--- config.mk ---
export PLATFORM = asap7
export DESIGN_NAME = checksum_job_sched
export DESIGN_NICKNAME = d
export VERILOG_FILES = /design/src/rtl/checksum_sched_pkg.sv /design/src/rtl/checksum_job_sched_rr_arbiter.sv /design/src/rtl/checksum_job_sched.sv
export SDC_FILE = /design/constraint.sdc
export NUM_CORES = 1
export LEC_CHECK = 0
export BUFFER_PORTS_ARGS = -buffer_cell BUFx2_ASAP7_75t_R
export CAP_MARGIN = 20
export CORE_UTILIZATION = 45
export CORNER = TC
export CTS_CLUSTER_SIZE = 12
export DETAILED_ROUTE_END_ITERATION = 12
export GPL_ROUTABILITY_DRIVEN = 0
export PLACE_DENSITY = 0.78
export SYNTH_ARGS = -nofsm -noshare
export SYNTH_HDL_FRONTEND = slang
export SYNTH_SLANG_ARGS = --single-unit
--- constraint.sdc ---
# times in ps, capacitances in fF
create_clock -name clk -period 561 [get_ports clk]
set_clock_uncertainty 10 [all_clocks]
set_input_delay 84.15 -clock clk [delete_from_list [all_inputs] [get_ports clk]]
set_output_delay 84.15 -clock clk [all_outputs]
set_load 1 [all_outputs]
--- src/rtl/checksum_sched_pkg.sv ---
// Shared types and default widths for the checksum job scheduler.
// Widths match the checksum_top datapath the scheduler feeds.
package checksum_sched_pkg;

   localparam int DEF_IN_DATA_WIDTH = 17;
   localparam int DEF_POLY_WIDTH    = 17;
   localparam int DEF_SUM_WIDTH     = 34;

   typedef enum logic [1:0] {
      IDLE   = 2'd0,
      STREAM = 2'd1,
      WAIT   = 2'd2,
      RESP   = 2'd3
   } sched_state_t;

endpackage

--- src/rtl/checksum_job_sched_rr_arbiter.sv ---
// Combinational round-robin select: first requester at or after rr_ptr, wrapping.
module sched_rr_arbiter
   import checksum_sched_pkg::*;
#(
   parameter int NUM_REQ  = 4,
   parameter int ID_WIDTH = 2
) (
   input  logic [NUM_REQ-1:0]  req,
   input  logic [ID_WIDTH-1:0] rr_ptr,
   output logic [NUM_REQ-1:0]  gnt_onehot,
   output logic [ID_WIDTH-1:0] gnt_id
);

   localparam int IW = ID_WIDTH + 1;

   logic [IW-1:0] idx;
   logic          found;

   always_comb begin
      gnt_onehot = '0;
      gnt_id     = '0;
      found      = 1'b0;
      idx        = '0;
      for (int unsigned i = 0; i < NUM_REQ; i++) begin
         idx = IW'(rr_ptr) + IW'(i);
         if (idx >= IW'(NUM_REQ))
            idx = idx - IW'(NUM_REQ);
         if (!found && req[idx[ID_WIDTH-1:0]]) begin
            found                          = 1'b1;
            gnt_id                         = idx[ID_WIDTH-1:0];
            gnt_onehot[idx[ID_WIDTH-1:0]] = 1'b1;
         end
      end
   end

endmodule

--- src/rtl/checksum_job_sched.sv ---
// Round-robin job scheduler in front of one shared checksum_top datapath.
// Streams the granted burst, holds the polynomial for the whole job, returns a tagged result.
module checksum_job_sched
   import checksum_sched_pkg::*;
#(
   parameter int NUM_REQ        = 4,
   parameter int ID_WIDTH       = 2,
   parameter int IN_DATA_WIDTH  = DEF_IN_DATA_WIDTH,
   parameter int POLY_WIDTH     = DEF_POLY_WIDTH,
   parameter int SUM_WIDTH      = DEF_SUM_WIDTH,
   parameter int TIMEOUT_CYCLES = 64
) (
   input  logic                              clk,
   input  logic                              reset,
   input  logic [NUM_REQ-1:0]                req_vld,
   input  logic [NUM_REQ-1:0]                req_last,
   input  logic [NUM_REQ*IN_DATA_WIDTH-1:0]  req_data,
   input  logic [NUM_REQ*POLY_WIDTH-1:0]     req_poly,
   output logic [NUM_REQ-1:0]                req_rdy,
   output logic                              dp_in_vld,
   output logic [IN_DATA_WIDTH-1:0]          dp_in_data,
   output logic [POLY_WIDTH-1:0]             dp_poly,
   input  logic [SUM_WIDTH-1:0]              dp_out_data,
   input  logic                              dp_out_vld,
   output logic                              rsp_vld,
   input  logic                              rsp_rdy,
   output logic [SUM_WIDTH-1:0]              rsp_data,
   output logic [ID_WIDTH-1:0]               rsp_id,
   output logic                              rsp_timeout
);

   localparam int CNT_W = $clog2(TIMEOUT_CYCLES + 1);

   sched_state_t              state;
   logic [ID_WIDTH-1:0]       gnt_id;
   logic [ID_WIDTH-1:0]       rr_ptr;
   logic [ID_WIDTH-1:0]       arb_id;
   logic [NUM_REQ-1:0]        arb_onehot;
   logic [CNT_W-1:0]          tmo_cnt;
   logic [POLY_WIDTH-1:0]     sel_poly;
   logic [IN_DATA_WIDTH-1:0]  gnt_word;
   logic                      accept;

   sched_rr_arbiter #(
      .NUM_REQ  (NUM_REQ),
      .ID_WIDTH (ID_WIDTH)
   ) u_arb (
      .req        (req_vld),
      .rr_ptr     (rr_ptr),
      .gnt_onehot (arb_onehot),
      .gnt_id     (arb_id)
   );

   always_comb begin
      sel_poly = '0;
      for (int unsigned i = 0; i < NUM_REQ; i++)
         if (arb_onehot[i])
            sel_poly = req_poly[i*POLY_WIDTH +: POLY_WIDTH];
   end

   always_comb begin
      req_rdy = '0;
      if (state == STREAM)
         req_rdy[gnt_id] = 1'b1;
   end

   assign gnt_word = req_data[gnt_id*IN_DATA_WIDTH +: IN_DATA_WIDTH];
   assign accept   = (state == STREAM) && req_vld[gnt_id];

   always_ff @(posedge clk or negedge reset) begin
      if (!reset) begin
         state       <= IDLE;
         gnt_id      <= '0;
         rr_ptr      <= '0;
         tmo_cnt     <= '0;
         dp_in_vld   <= 1'b0;
         dp_in_data  <= '0;
         dp_poly     <= '0;
         rsp_vld     <= 1'b0;
         rsp_data    <= '0;
         rsp_id      <= '0;
         rsp_timeout <= 1'b0;
      end else begin
         case (state)
            IDLE: begin
               dp_in_vld <= 1'b0;
               if (|arb_onehot) begin
                  gnt_id  <= arb_id;
                  dp_poly <= sel_poly;
                  state   <= STREAM;
               end
            end
            STREAM: begin
               dp_in_vld <= accept;
               if (accept) begin
                  dp_in_data <= gnt_word;
                  if (req_last[gnt_id]) begin
                     tmo_cnt <= '0;
                     state   <= WAIT;
                  end
               end
            end
            WAIT: begin
               dp_in_vld <= 1'b0;
               // A result arriving on the timeout cycle still takes priority.
               if (dp_out_vld) begin
                  rsp_data    <= dp_out_data;
                  rsp_timeout <= 1'b0;
                  rsp_id      <= gnt_id;
                  rsp_vld     <= 1'b1;
                  state       <= RESP;
               end else if (tmo_cnt == CNT_W'(TIMEOUT_CYCLES - 1)) begin
                  rsp_data    <= '0;
                  rsp_timeout <= 1'b1;
                  rsp_id      <= gnt_id;
                  rsp_vld     <= 1'b1;
                  state       <= RESP;
               end else begin
                  tmo_cnt <= tmo_cnt + 1'b1;
               end
            end
            RESP: begin
               if (rsp_rdy) begin
                  rsp_vld <= 1'b0;
                  rr_ptr  <= (gnt_id == ID_WIDTH'(NUM_REQ - 1)) ? '0 : gnt_id + 1'b1;
                  state   <= IDLE;
               end
            end
            default: state <= IDLE;
         endcase
      end
   end

endmodule

==> flow_summary_export.csv, run 1 <==
group,metric,value,unit
global_routing,grt.total_usage,0.103,
global_routing,grt_first_pass_wirelength,2.86,mm
finish,nFillCells,914,
placement,hpwl,1.42,mm
logic_synthesis,syn_area_per_cell,0.134,um2
logic_synthesis,synth_comb_area_leader,"compound AO/OA/AOI/OAI gates",
clock_network,clk_latency,66,ps
power_and_ir_drop,ir_worst_vdd,3.18,mV
worst_hold_path,worstHoldPathType,"input pin to flip-flop",
sta,max_slew.worst_pin.slew,215,ps
logic_synthesis,synth-seq-cells,86,
logic_synthesis,synthCells,548,
routing,vias,6504,
logic_synthesis,yosys_warnings,1,
die,std_cell_rows,47,
clock_network,cts_buffers,9,
die,die_x,14.8,um
die,die_y,14.8,um
routing,first_iter_violations,224,
clock_network,cts_num_sinks,86,
clock_network,cts_tree,"done",
clock_network,cts_setup_buffers,0,
critical_path,cp-endpoint,"rsp_data[3]",
logic_synthesis,synthAdderAreaFrac,0,
finish,drive_gt1_frac,0.444,
clock_network,clk_pin_slew_worst_paths,30,ps
logic_synthesis,yosys.area_share.simple,0.133,
sta,period_minus_slack,433,ps
clock_network,cts_max_path_buffers,2,
sta,fin_setup_tns,0,ps
critical_path,critPathArrivalTime,482,ps
logic_synthesis,netlist_area,73.7,um2
critical_path,cp_max_fo,43,
critical_path,reg2reg_to,"rsp_data[3]",
logic_synthesis,synth-xor-area-share,0.00218,
routing,route.detailed.drc,0,
run_status,outcome,"finished, final reports clean",
die,pin_count,259,
placement,port-buffer-count,258,
global_routing,grt_max_degree,78,
die,die_area,219,um2
power_and_ir_drop,power_density,10200,nW/um2
critical_path,end_kind,"flip-flop",
clock_network,cts_hold_buf,0,
critical_path,crit_required,611,ps
critical_path,cp-start-kind,"flip-flop",
finish,final_common_cell,"BUFx2",
routing,routed_wl,1.86,mm
critical_path,cp-startpoint,"state[1]",
logic_synthesis,yosysUniqueCellTypes,34,
routing,wire_per_inst,1.93,um
clock_network,ctsResizeCount,0,
routing,firstDrtPassIters,4,
sta,setup_viol,0,
sta,fin_crit_sh,0.771,
routing,avgViaCountPerCell,6.75,
clock_network,root_buffer,"BUFx4",
finish,fin_nets,1047,
logic_synthesis,ys_seq_area_frac,0.442,
global_routing,grt_overflow_total,0,
clock_network,htreeDepth,3,
sta,fmax,2310,MHz
sta,hold_viol,0,
critical_path,regToRegStartpoint,"state[1]",
job,maxCapViolations,0,
critical_path,crit_type,"flip-flop to flip-flop",
sta,grt_setup_unrepaired,"no",
sta,slew_headroom,0.328,
critical_path,reg2regPathDepth,5,
die,core_area,162,um2
routing,antenna_left,0,
logic_synthesis,synth_compound_area_frac,0.296,
sta,drv_slew,0,
power_and_ir_drop,p_leak,0.0641,uW
die,start_util,0.456,
sta,holdWs,26.4,ps
finish,layout.cells.most_common_list,"257 x BUFx2, 124 x INVx1, 86 x DFFASRHQNx1, 86 x TIEHIx1, 62 x NAND2x1",
critical_path,r2r_slack,128,ps
global_routing,grt_pass1_vias,6222,
finish,diodes,0,
finish,syn2layout_area_growth,32.9,%
-- area by class of cell --
type                    instances  area [um2]  area share
well taps                      94        2.74      0.0280
inverters                     125        5.48      0.0560
repair buffers                264        19.4       0.198
clock buffers                  10        1.12      0.0115
flip-flops and latches         86        32.6       0.333
multi-input cells             293        31.8       0.324
clock inverters                 6        1.04      0.0106
tie cells                      86        3.76      0.0384
-- kinds of logic after synthesis --
family | count (synthesis)
other | 1
xor gates and xnor gates | 1
and+or+nand+nor | 106
DFF | 86
AOI/OAI and AO/OA | 186
buffers and inverters | 168
-- cells in the mapped netlist --
cell type	number	area share
AO22x1	1	0.0018
OR4x2	2	0.0032
AO21x2	2	0.0028
OA21x2	29	0.040
AO221x1	5	0.0099
NOR2x1	1	0.0012
NOR3x1	4	0.0087
AOI21x1	5	0.0079
INVx2	1	0.00079
AO222x2	17	0.040
BUFx2	31	0.031
BUFx3	3	0.0036
OAI21x1	22	0.035
AOI221x1	1	0.0028
INVx1	124	0.074
AO21x1	26	0.031
AND3x1	4	0.0047
OR5x1	1	0.0016
NAND3x1	1	0.0022
OR5x2	1	0.0018
AOI211x1	1	0.0024
OA211x2	42	0.066
TIEHIx1	1	0.00059
OR3x1	19	0.023
BUFx4f	1	0.0016
NAND2x1	62	0.074
AND2x2	7	0.0083
DFFASRHQNx1	86	0.44
BUFx6f	8	0.016
OR2x2	3	0.0036
AO32x1	34	0.054
XNOR2x2	1	0.0022
OA22x2	1	0.0020
OR4x1	1	0.0014
-- where the power goes --
part	switching [uW]	leakage [uW]	internal, uW
Sequential	56.3	0.0148	295
Clock	70.6	0.00215	43.3
Combinational	259	0.0472	276
Total	386	0.0641	615
-- metrics by stage --
| stage | util | total power (uW) | setup WS (ps) | instance area, um2 | cells |
|---|---|---|---|---|---|
| after floorplan | - | 765 | 252 | 77.4 | 633 |
| after CTS | 0.605 | 1000 | 131 | 97.9 | 964 |
| after global placement | 0.592 | 889 | 148 | 95.7 | 948 |
| after detailed placement | 0.592 | 894 | 141 | 95.7 | 948 |
| after global routing | 0.605 | 1040 | 111 | 97.9 | 964 |
| final | 0.605 | 1000 | 128 | 97.9 | 964 |
-- worst min-delay path by stage --
stage                     depth (start not counted)             end  slack [ps]            start
after floorplan                                   1   dp_in_data[0]          45    dp_in_data[0]
after global placement                            1  dp_in_data[10]          46   dp_in_data[10]
after detailed placement                          1   dp_in_data[2]          47    dp_in_data[2]
after CTS                                         2    rsp_data[18]          24  dp_out_data[18]
after global routing                              2    rsp_data[29]          21  dp_out_data[29]
final                                             2    rsp_data[29]          26  dp_out_data[29]
-- registers in the layout (all words and copies together) (netlist names) --
signal / flops
gnt_id: 2
rsp_data: 34
rsp_timeout: 1
tmo_cnt: 7
dp_in_data: 17
rr_ptr: 2
state: 2
rsp_id: 2
rsp_vld: 1
dp_in_vld: 1
dp_poly: 17
-- metal layers --
layer | global-route usage | up-vias | routed length (um)
M1 | - | 2428 | -
M2 | 0.210 | 3379 | 578
M3 | 0.198 | 514 | 846
M4 | 0.0338 | 183 | 234
M5 | 0.0640 | 0 | 198
M6 | 0 | 0 | 0
M7 | 0 | - | 0
-- critical path, stage by stage (launching register included) --
cell and delay, ps:
DFFASRHQNx1 99, INVx1 37, AND2x2 77, OAI21x1 101
BUFx3 56, AO32x1 35
Note: power is estimated with default switching activity, not from simulation.
==> run 2: changes to the inputs <==
--- a/config.mk
+++ b/config.mk
@@ -12,7 +12,7 @@
 export CTS_CLUSTER_SIZE = 12
 export DETAILED_ROUTE_END_ITERATION = 12
 export GPL_ROUTABILITY_DRIVEN = 0
-export PLACE_DENSITY = 0.78
+export PLACE_DENSITY = 0.8
 export SYNTH_ARGS = -nofsm -noshare
 export SYNTH_HDL_FRONTEND = slang
 export SYNTH_SLANG_ARGS = --single-unit
==> constraint.sdc (replaced) <==
# times in ps, capacitances in fF
create_clock -name clk -period 380 [get_ports clk]
set_clock_uncertainty 10 [all_clocks]
set_input_delay 57 -clock clk [delete_from_list [all_inputs] [get_ports clk]]
set_output_delay 57 -clock clk [all_outputs]
set_load 1 [all_outputs]
==> run 2 against run 1 <==
  * Register-to-register slack got worse by 88 ps
  * Worst hold slack worse by 18 ps
  * Flip-flop and latch count unchanged
  * Non-clock buffer count is 41 higher
  * Cell count increased by 4.3%
  * First-iteration DRC count shrank 0.45%
  * Via count increased by 1.7%
  * Die area did not move
  * Clock-buffer cell count fell by 1
  * Sequential power increased by 47%
  * Clock power rose by 39%
  * Critical endpoint is now req_rdy[1]
==> flow_summary_export.csv, run 2 (synthesis gave the netlist of run 1 again) <==
group,metric,value,unit
clock_network,cts_buffers,9,
critical_path,cp-start-kind,"flip-flop",
sta,hold_viol,0,
die,start_util,0.456,
critical_path,regToRegStartpoint,"gnt_id[0]",
placement,port-buffer-count,258,
global_routing,grt_first_pass_wirelength,2.92,mm
power_and_ir_drop,power_density,14700,nW/um2
sta,holdWs,8.50,ps
run_status,outcome,"finished, final reports clean",
die,std_cell_rows,47,
critical_path,critPathArrivalTime,312,ps
sta,setup_viol,0,
critical_path,cp-startpoint,"gnt_id[0]",
critical_path,end_kind,"output port",
worst_hold_path,worstHoldPathType,"input pin to asynchronous set/reset pin",
global_routing,grt_max_degree,78,
global_routing,grt.total_usage,0.105,
power_and_ir_drop,ir_worst_vdd,4.09,mV
finish,fin_nets,1088,
routing,antenna_left,0,
routing,wl_m2,618,um
routing,dr_wl_m3,884,um
die,pin_count,259,
critical_path,reg2reg_to,"dp_in_data[0]",
finish,largest_register_ffs,34,
finish,largest_register,"rsp_data",
die,die_x,14.8,um
finish,largestRegisters,"rsp_data x34, dp_in_data x17, dp_poly x17",
global_routing,grt_overflow_total,0,
finish,layout.cells.non_filler,1005,
routing,first_iter_violations,223,
clock_network,root_buffer,"BUFx4",
die,core_area,162,um2
sta,grt_setup_unrepaired,"no",
sta,fin_crit_sh,0.997,
sta,drv_slew,0,
finish,final_common_cell,"BUFx2",
clock_network,clk_latency,66,ps
sta,slew_headroom,0.434,
sta,max_slew.worst_pin.slew,181,ps
die,die_area,219,um2
power_and_ir_drop,p_leak,0.0671,uW
routing,firstDrtPassIters,4,
routing,wire_per_inst,1.91,um
sta,fin_setup_tns,0,ps
finish,syn2layout_area_growth,36.7,%
sta,fmax,2640,MHz
power_and_ir_drop,finalPower,1480,uW
critical_path,reg2regPathDepth,5,
job,maxCapViolations,0,
routing,routed_wl,1.92,mm
clock_network,clk_pin_slew_worst_paths,30,ps
critical_path,crit_required,313,ps
clock_network,cts_max_path_buffers,2,
critical_path,crit_type,"flip-flop to output port",
critical_path,cp_max_fo,77,
sta,period_minus_slack,379,ps
placement,place_area,96.2,um2
routing,vias,6617,
finish,fin_area,101,um2
clock_network,cts_tree,"done",
die,die_y,14.8,um
clock_network,cts_num_sinks,86,
finish,diodes,0,
placement,place_inst,953,
routing,route.detailed.drc,0,
routing,wl_m4,222,um
routing,avgViaCountPerCell,6.58,
global_routing,grt_pass1_vias,6168,
finish,nFillCells,901,
clock_network,htreeDepth,3,
finish,layout.cells.most_common_list,"292 x BUFx2, 123 x INVx1, 86 x DFFASRHQNx1, 86 x TIEHIx1, 62 x NAND2x1",
critical_path,r2r_slack,40,ps
finish,drive_gt1_frac,0.470,
placement,hpwl,1.46,mm
## run 2: changes by cell type in the layout (fill, tap and decap cells not counted), sizes merged
| cell | before | now |
|---|---|---|
| BUF | 274 | 314 |
| CKINVDC | 2 | 1 |
| INV | 129 | 131 |
## run 2: cell type report
| class | instances | area [um2] | area share |
|---|---|---|---|
| clock buffers | 9 | 0.919 | 0.00912 |
| repair buffers | 305 | 22.5 | 0.224 |
| clock inverters | 7 | 0.919 | 0.00912 |
| well taps | 94 | 2.74 | 0.0272 |
| multi-input cells | 293 | 31.8 | 0.315 |
| inverters | 125 | 5.50 | 0.0546 |
| flip-flops and latches | 86 | 32.6 | 0.324 |
| tie cells | 86 | 3.76 | 0.0374 |
## run 2: what timing repair did
| action | CTS | global route |
|---|---|---|
| hold buffers | 24 | 11 |
| setup buffers | 0 | 1 |
| setup endpoints to repair | 2 | 2 |
| hold endpoints to repair | 27 | 11 |
| resized for setup | 1 | 1 |
## run 2: report_power, final
| part | internal, uW | leakage, uW | total, uW | switching (uW) |
|---|---|---|---|---|
| Combinational | 419 | 0.0504 | 811 | 392 |
| Sequential | 436 | 0.0148 | 516 | 79.5 |
| Clock | 54.2 | 0.00194 | 158 | 104 |
| Total | 909 | 0.0671 | 1480 | 576 |
## run 2: metrics by stage
stage                util  setup WS, ps
global route        0.623          1.54
CTS                 0.617          3.76
global placement    0.595          50.7
floorplan               -          89.4
detailed placement  0.595          45.2
finish              0.623          1.24
## run 2: routing by layer
metal / share of wire / GRT usage / vias up
M3: 0.46 / 0.198 / 524
M4: 0.12 / 0.0321 / 179
M7: 0 / 0 / -
M1: - / - / 2510
M6: 0 / 0 / 0
M5: 0.10 / 0.0625 / 0
M2: 0.32 / 0.225 / 3404
## run 2: how the worst max path moves through the flow
stage / end / slack, ps / depth (start not counted)
floorplan: dp_poly[13] / 89 / 7
global placement: dp_in_data[10] / 51 / 6
detailed placement: dp_in_data[7] / 45 / 6
CTS: req_rdy[1] / 4 / 4
global route: req_rdy[1] / 2 / 4
finish: req_rdy[1] / 1 / 4
## run 2: worst max-delay path, stage by stage, from the launching register on
cell and delay [ps]:
DFFASRHQNx1 78, BUFx8 46, INVx2 38, AND3x1 31, BUFx2 19
==> run 3: changes to the inputs <==
--- a/config.mk
+++ b/config.mk
@@ -5,6 +5,7 @@
 export SDC_FILE = /design/constraint.sdc
 export NUM_CORES = 1
 export LEC_CHECK = 0
+export ABC_AREA = 1
 export BUFFER_PORTS_ARGS = -buffer_cell BUFx2_ASAP7_75t_R
 export CAP_MARGIN = 20
 export CORE_UTILIZATION = 45
@@ -12,7 +13,7 @@
 export CTS_CLUSTER_SIZE = 12
 export DETAILED_ROUTE_END_ITERATION = 12
 export GPL_ROUTABILITY_DRIVEN = 0
-export PLACE_DENSITY = 0.8
+export PLACE_DENSITY = 0.79
 export SYNTH_ARGS = -nofsm -noshare
 export SYNTH_HDL_FRONTEND = slang
 export SYNTH_SLANG_ARGS = --single-unit
==> run 3 against run 2 <==
  * Clock power up 7%
  * Largest cell class is now multi-input gates
  * Combinational power rose by 55%
  * The run now ends with setup timing unresolved
  * Design area is 14% higher
  * Critical path type is now flip-flop to flip-flop
  * Die area increased by 12%
==> flow_summary_export.csv, run 3 <==
group,metric,value,unit
run_status,outcome,"finished with violations",
run_status,violations,"setup timing",
finish,final_common_cell,"BUFx2",
clock_network,htreeDepth,3,
die,die_x,15.7,um
critical_path,cp-start-kind,"flip-flop",
finish,nFillCells,1020,
sta,fin_setup_tns,-9.05,ps
global_routing,grt_pass1_vias,6791,
logic_synthesis,yosysUniqueCellTypes,30,
global_routing,grt.total_usage,0.0988,
placement,hpwl,1.61,mm
finish,fin_area,115,um2
finish,fin_nets,1208,
clock_network,cts_tree,"done",
sta,layout_setup_ws,-2.08,ps
finish,drive_gt1_frac,0.370,
clock_network,clk_pin_slew_worst_paths,28,ps
finish,layout.cells.most_common_list,"292 x BUFx2, 152 x INVx1, 86 x DFFASRHQNx1, 86 x TIEHIx1, 71 x OAI21x1",
finish,layout.cells.non_filler,1131,
job,maxCapViolations,0,
clock_network,clk_latency,65,ps
finish,largest_register_ffs,34,
routing,antenna_left,0,
sta,fmax,2620,MHz
routing,wire_per_inst,1.78,um
routing,avgViaCountPerCell,6.26,
placement,place_area,110,um2
finish,multi_input_area,41.5,um2
global_routing,grt_first_pass_wirelength,3.17,mm
sta,slew_headroom,0.552,
logic_synthesis,synth.most_common_cell,"INVx1",
placement,place_inst,1076,
sta,period_minus_slack,382,ps
clock_network,cts_num_sinks,86,
logic_synthesis,syn_area_per_cell,0.132,um2
routing,route.detailed.drc,0,
die,pin_count,259,
logic_synthesis,netlist_area,84.3,um2
critical_path,critPathArrivalTime,418,ps
global_routing,grt_max_degree,46,
logic_synthesis,netlist.area_leader.share,0.387,
sta,fin_crit_sh,1.01,
critical_path,cp_max_fo,15,
die,core_area,184,um2
critical_path,crit_type,"flip-flop to flip-flop",
placement,port-buffer-count,258,
clock_network,cts_max_path_buffers,2,
finish,regArea,32.6,um2
logic_synthesis,synthCells,640,
sta,max_slew.worst_pin.slew,143,ps
die,std_cell_rows,50,
finish,largest_register,"rsp_data",
critical_path,end_kind,"flip-flop",
finish,diodes,0,
logic_synthesis,synth_flop_cell,"DFFASRHQNx1",
finish,syn2layout_area_growth,36.0,%
logic_synthesis,ys_async_sr_fraction,1.00,
logic_synthesis,synthTopCellsByCount,"152 x INVx1, 86 x DFFASRHQNx1, 71 x OAI21x1",
routing,firstDrtPassIters,4,
power_and_ir_drop,p_leak,0.0767,uW
sta,grt_setup_unrepaired,"yes",
die,die_area,246,um2
clock_network,cts_buffers,9,
routing,first_iter_violations,189,
power_and_ir_drop,ir_worst_vdd,4.92,mV
logic_synthesis,synth-seq-cells,86,
sta,drv_slew,0,
sta,hold_viol,0,
logic_synthesis,synth_largest_area_cell,"DFFASRHQNx1",
global_routing,grt_overflow_total,0,
sta,setup_viol,10,
logic_synthesis,ys_seq_area_frac,0.387,
power_and_ir_drop,power_density,16800,nW/um2
routing,vias,7075,
logic_synthesis,synthTopCellsByArea,"DFFASRHQNx1 39%, OAI21x1 9.8%, AO22x1 8.3%",
clock_network,root_buffer,"BUFx4",
worst_hold_path,worstHoldPathType,"input pin to asynchronous set/reset pin",
logic_synthesis,yosys_warnings,1,
finish,largestRegisters,"rsp_data x34, dp_in_data x17, dp_poly x17",
finish,fin_util,0.624,
sta,holdWs,5.50,ps
routing,routed_wl,2.01,mm
die,start_util,0.459,
critical_path,crit_required,416,ps
die,die_y,15.7,um
==> run 3: report_power, final <==
group          internal (uW)  switching, uW
sequential               426           60.4
combinational            547            718
clock                   70.3           98.8
==> run 3: kinds of logic after synthesis <==
| family | share of synthesized area |
|---|---|
| flip-flops | 0.387 |
| other | 0.000519 |
| XOR/XNOR | 0.00415 |
| AO/OA/AOI/OAI | 0.286 |
| buffers and inverters | 0.123 |
| AND/OR/NAND/NOR | 0.200 |
==> run 3: layer usage <==
metal | routed length, um | GRT usage | up-vias
M5 | 181 | 0.0492 | 0
M6 | 0 | 0 | 0
M2 | 660 | 0.213 | 3644
M4 | 239 | 0.0313 | 173
M7 | 0 | 0 | -
M1 | - | - | 2747
M3 | 929 | 0.193 | 511
==> run 3: through the flow <==
stage,power [uW],setup WS (ps)
2_1_floorplan,1470,-9.92
3_3_place_gp,1720,1.31
3_5_place_dp,1740,-9.91
4_1_cts,1920,-4.32
5_1_grt,2000,-17.1
6_report,1920,-2.08
==> run 3: final timing paths <==
path | slack (ps) | depth (start not counted) | startpoint | endpoint
setup / recovery | -2 | 14 | rr_ptr[0] | dp_poly[9]
hold reg to reg | 49 | 1 | rsp_vld | rsp_vld
min in group clk | 11 | 3 | dp_out_vld | rsp_timeout
hold / removal | 6 | 2 | reset | dp_in_data[3]
setup reg to reg | -2 | 14 | rr_ptr[0] | dp_poly[9]
max in group asynchronous | 240 | 3 | reset | dp_poly[1]
==> run 3: repair_timing <==
| item | CTS | global route |
|---|---|---|
| setup buffers | 2 | 1 |
| hold buffers | 32 | 3 |
| gates cloned | 1 | 0 |
| endpoints found under the setup margin | 19 | 19 |
| endpoints found under the hold margin | 55 | 3 |
| pin swaps | 1 | 0 |
| gates resized for setup | 1 | 1 |
==> run 3: layout make-up <==
type / count / area share
clock inverters: 5 / 0.00611
multi-input cells: 365 / 0.362
flip-flops and latches: 86 / 0.285
repair buffers: 323 / 0.218
well taps: 100 / 0.0255
inverters: 155 / 0.0601
clock buffers: 11 / 0.0113
tie cells: 86 / 0.0328
==> run 3: worst max-delay path, stage by stage, from the launching register on <==
cell	delay, ps
DFFASRHQNx1	64
BUFx6f	30
BUFx6f	26
NOR2x1	14
OAI21x1	14
NAND2x2	25
NOR2x1	22
NAND2x1	18
OAI21x1	17
NOR2x2	14
OAI21x1	15
OAI21x1	25
BUFx10	38
NAND2x2	12
OAI21x1	8
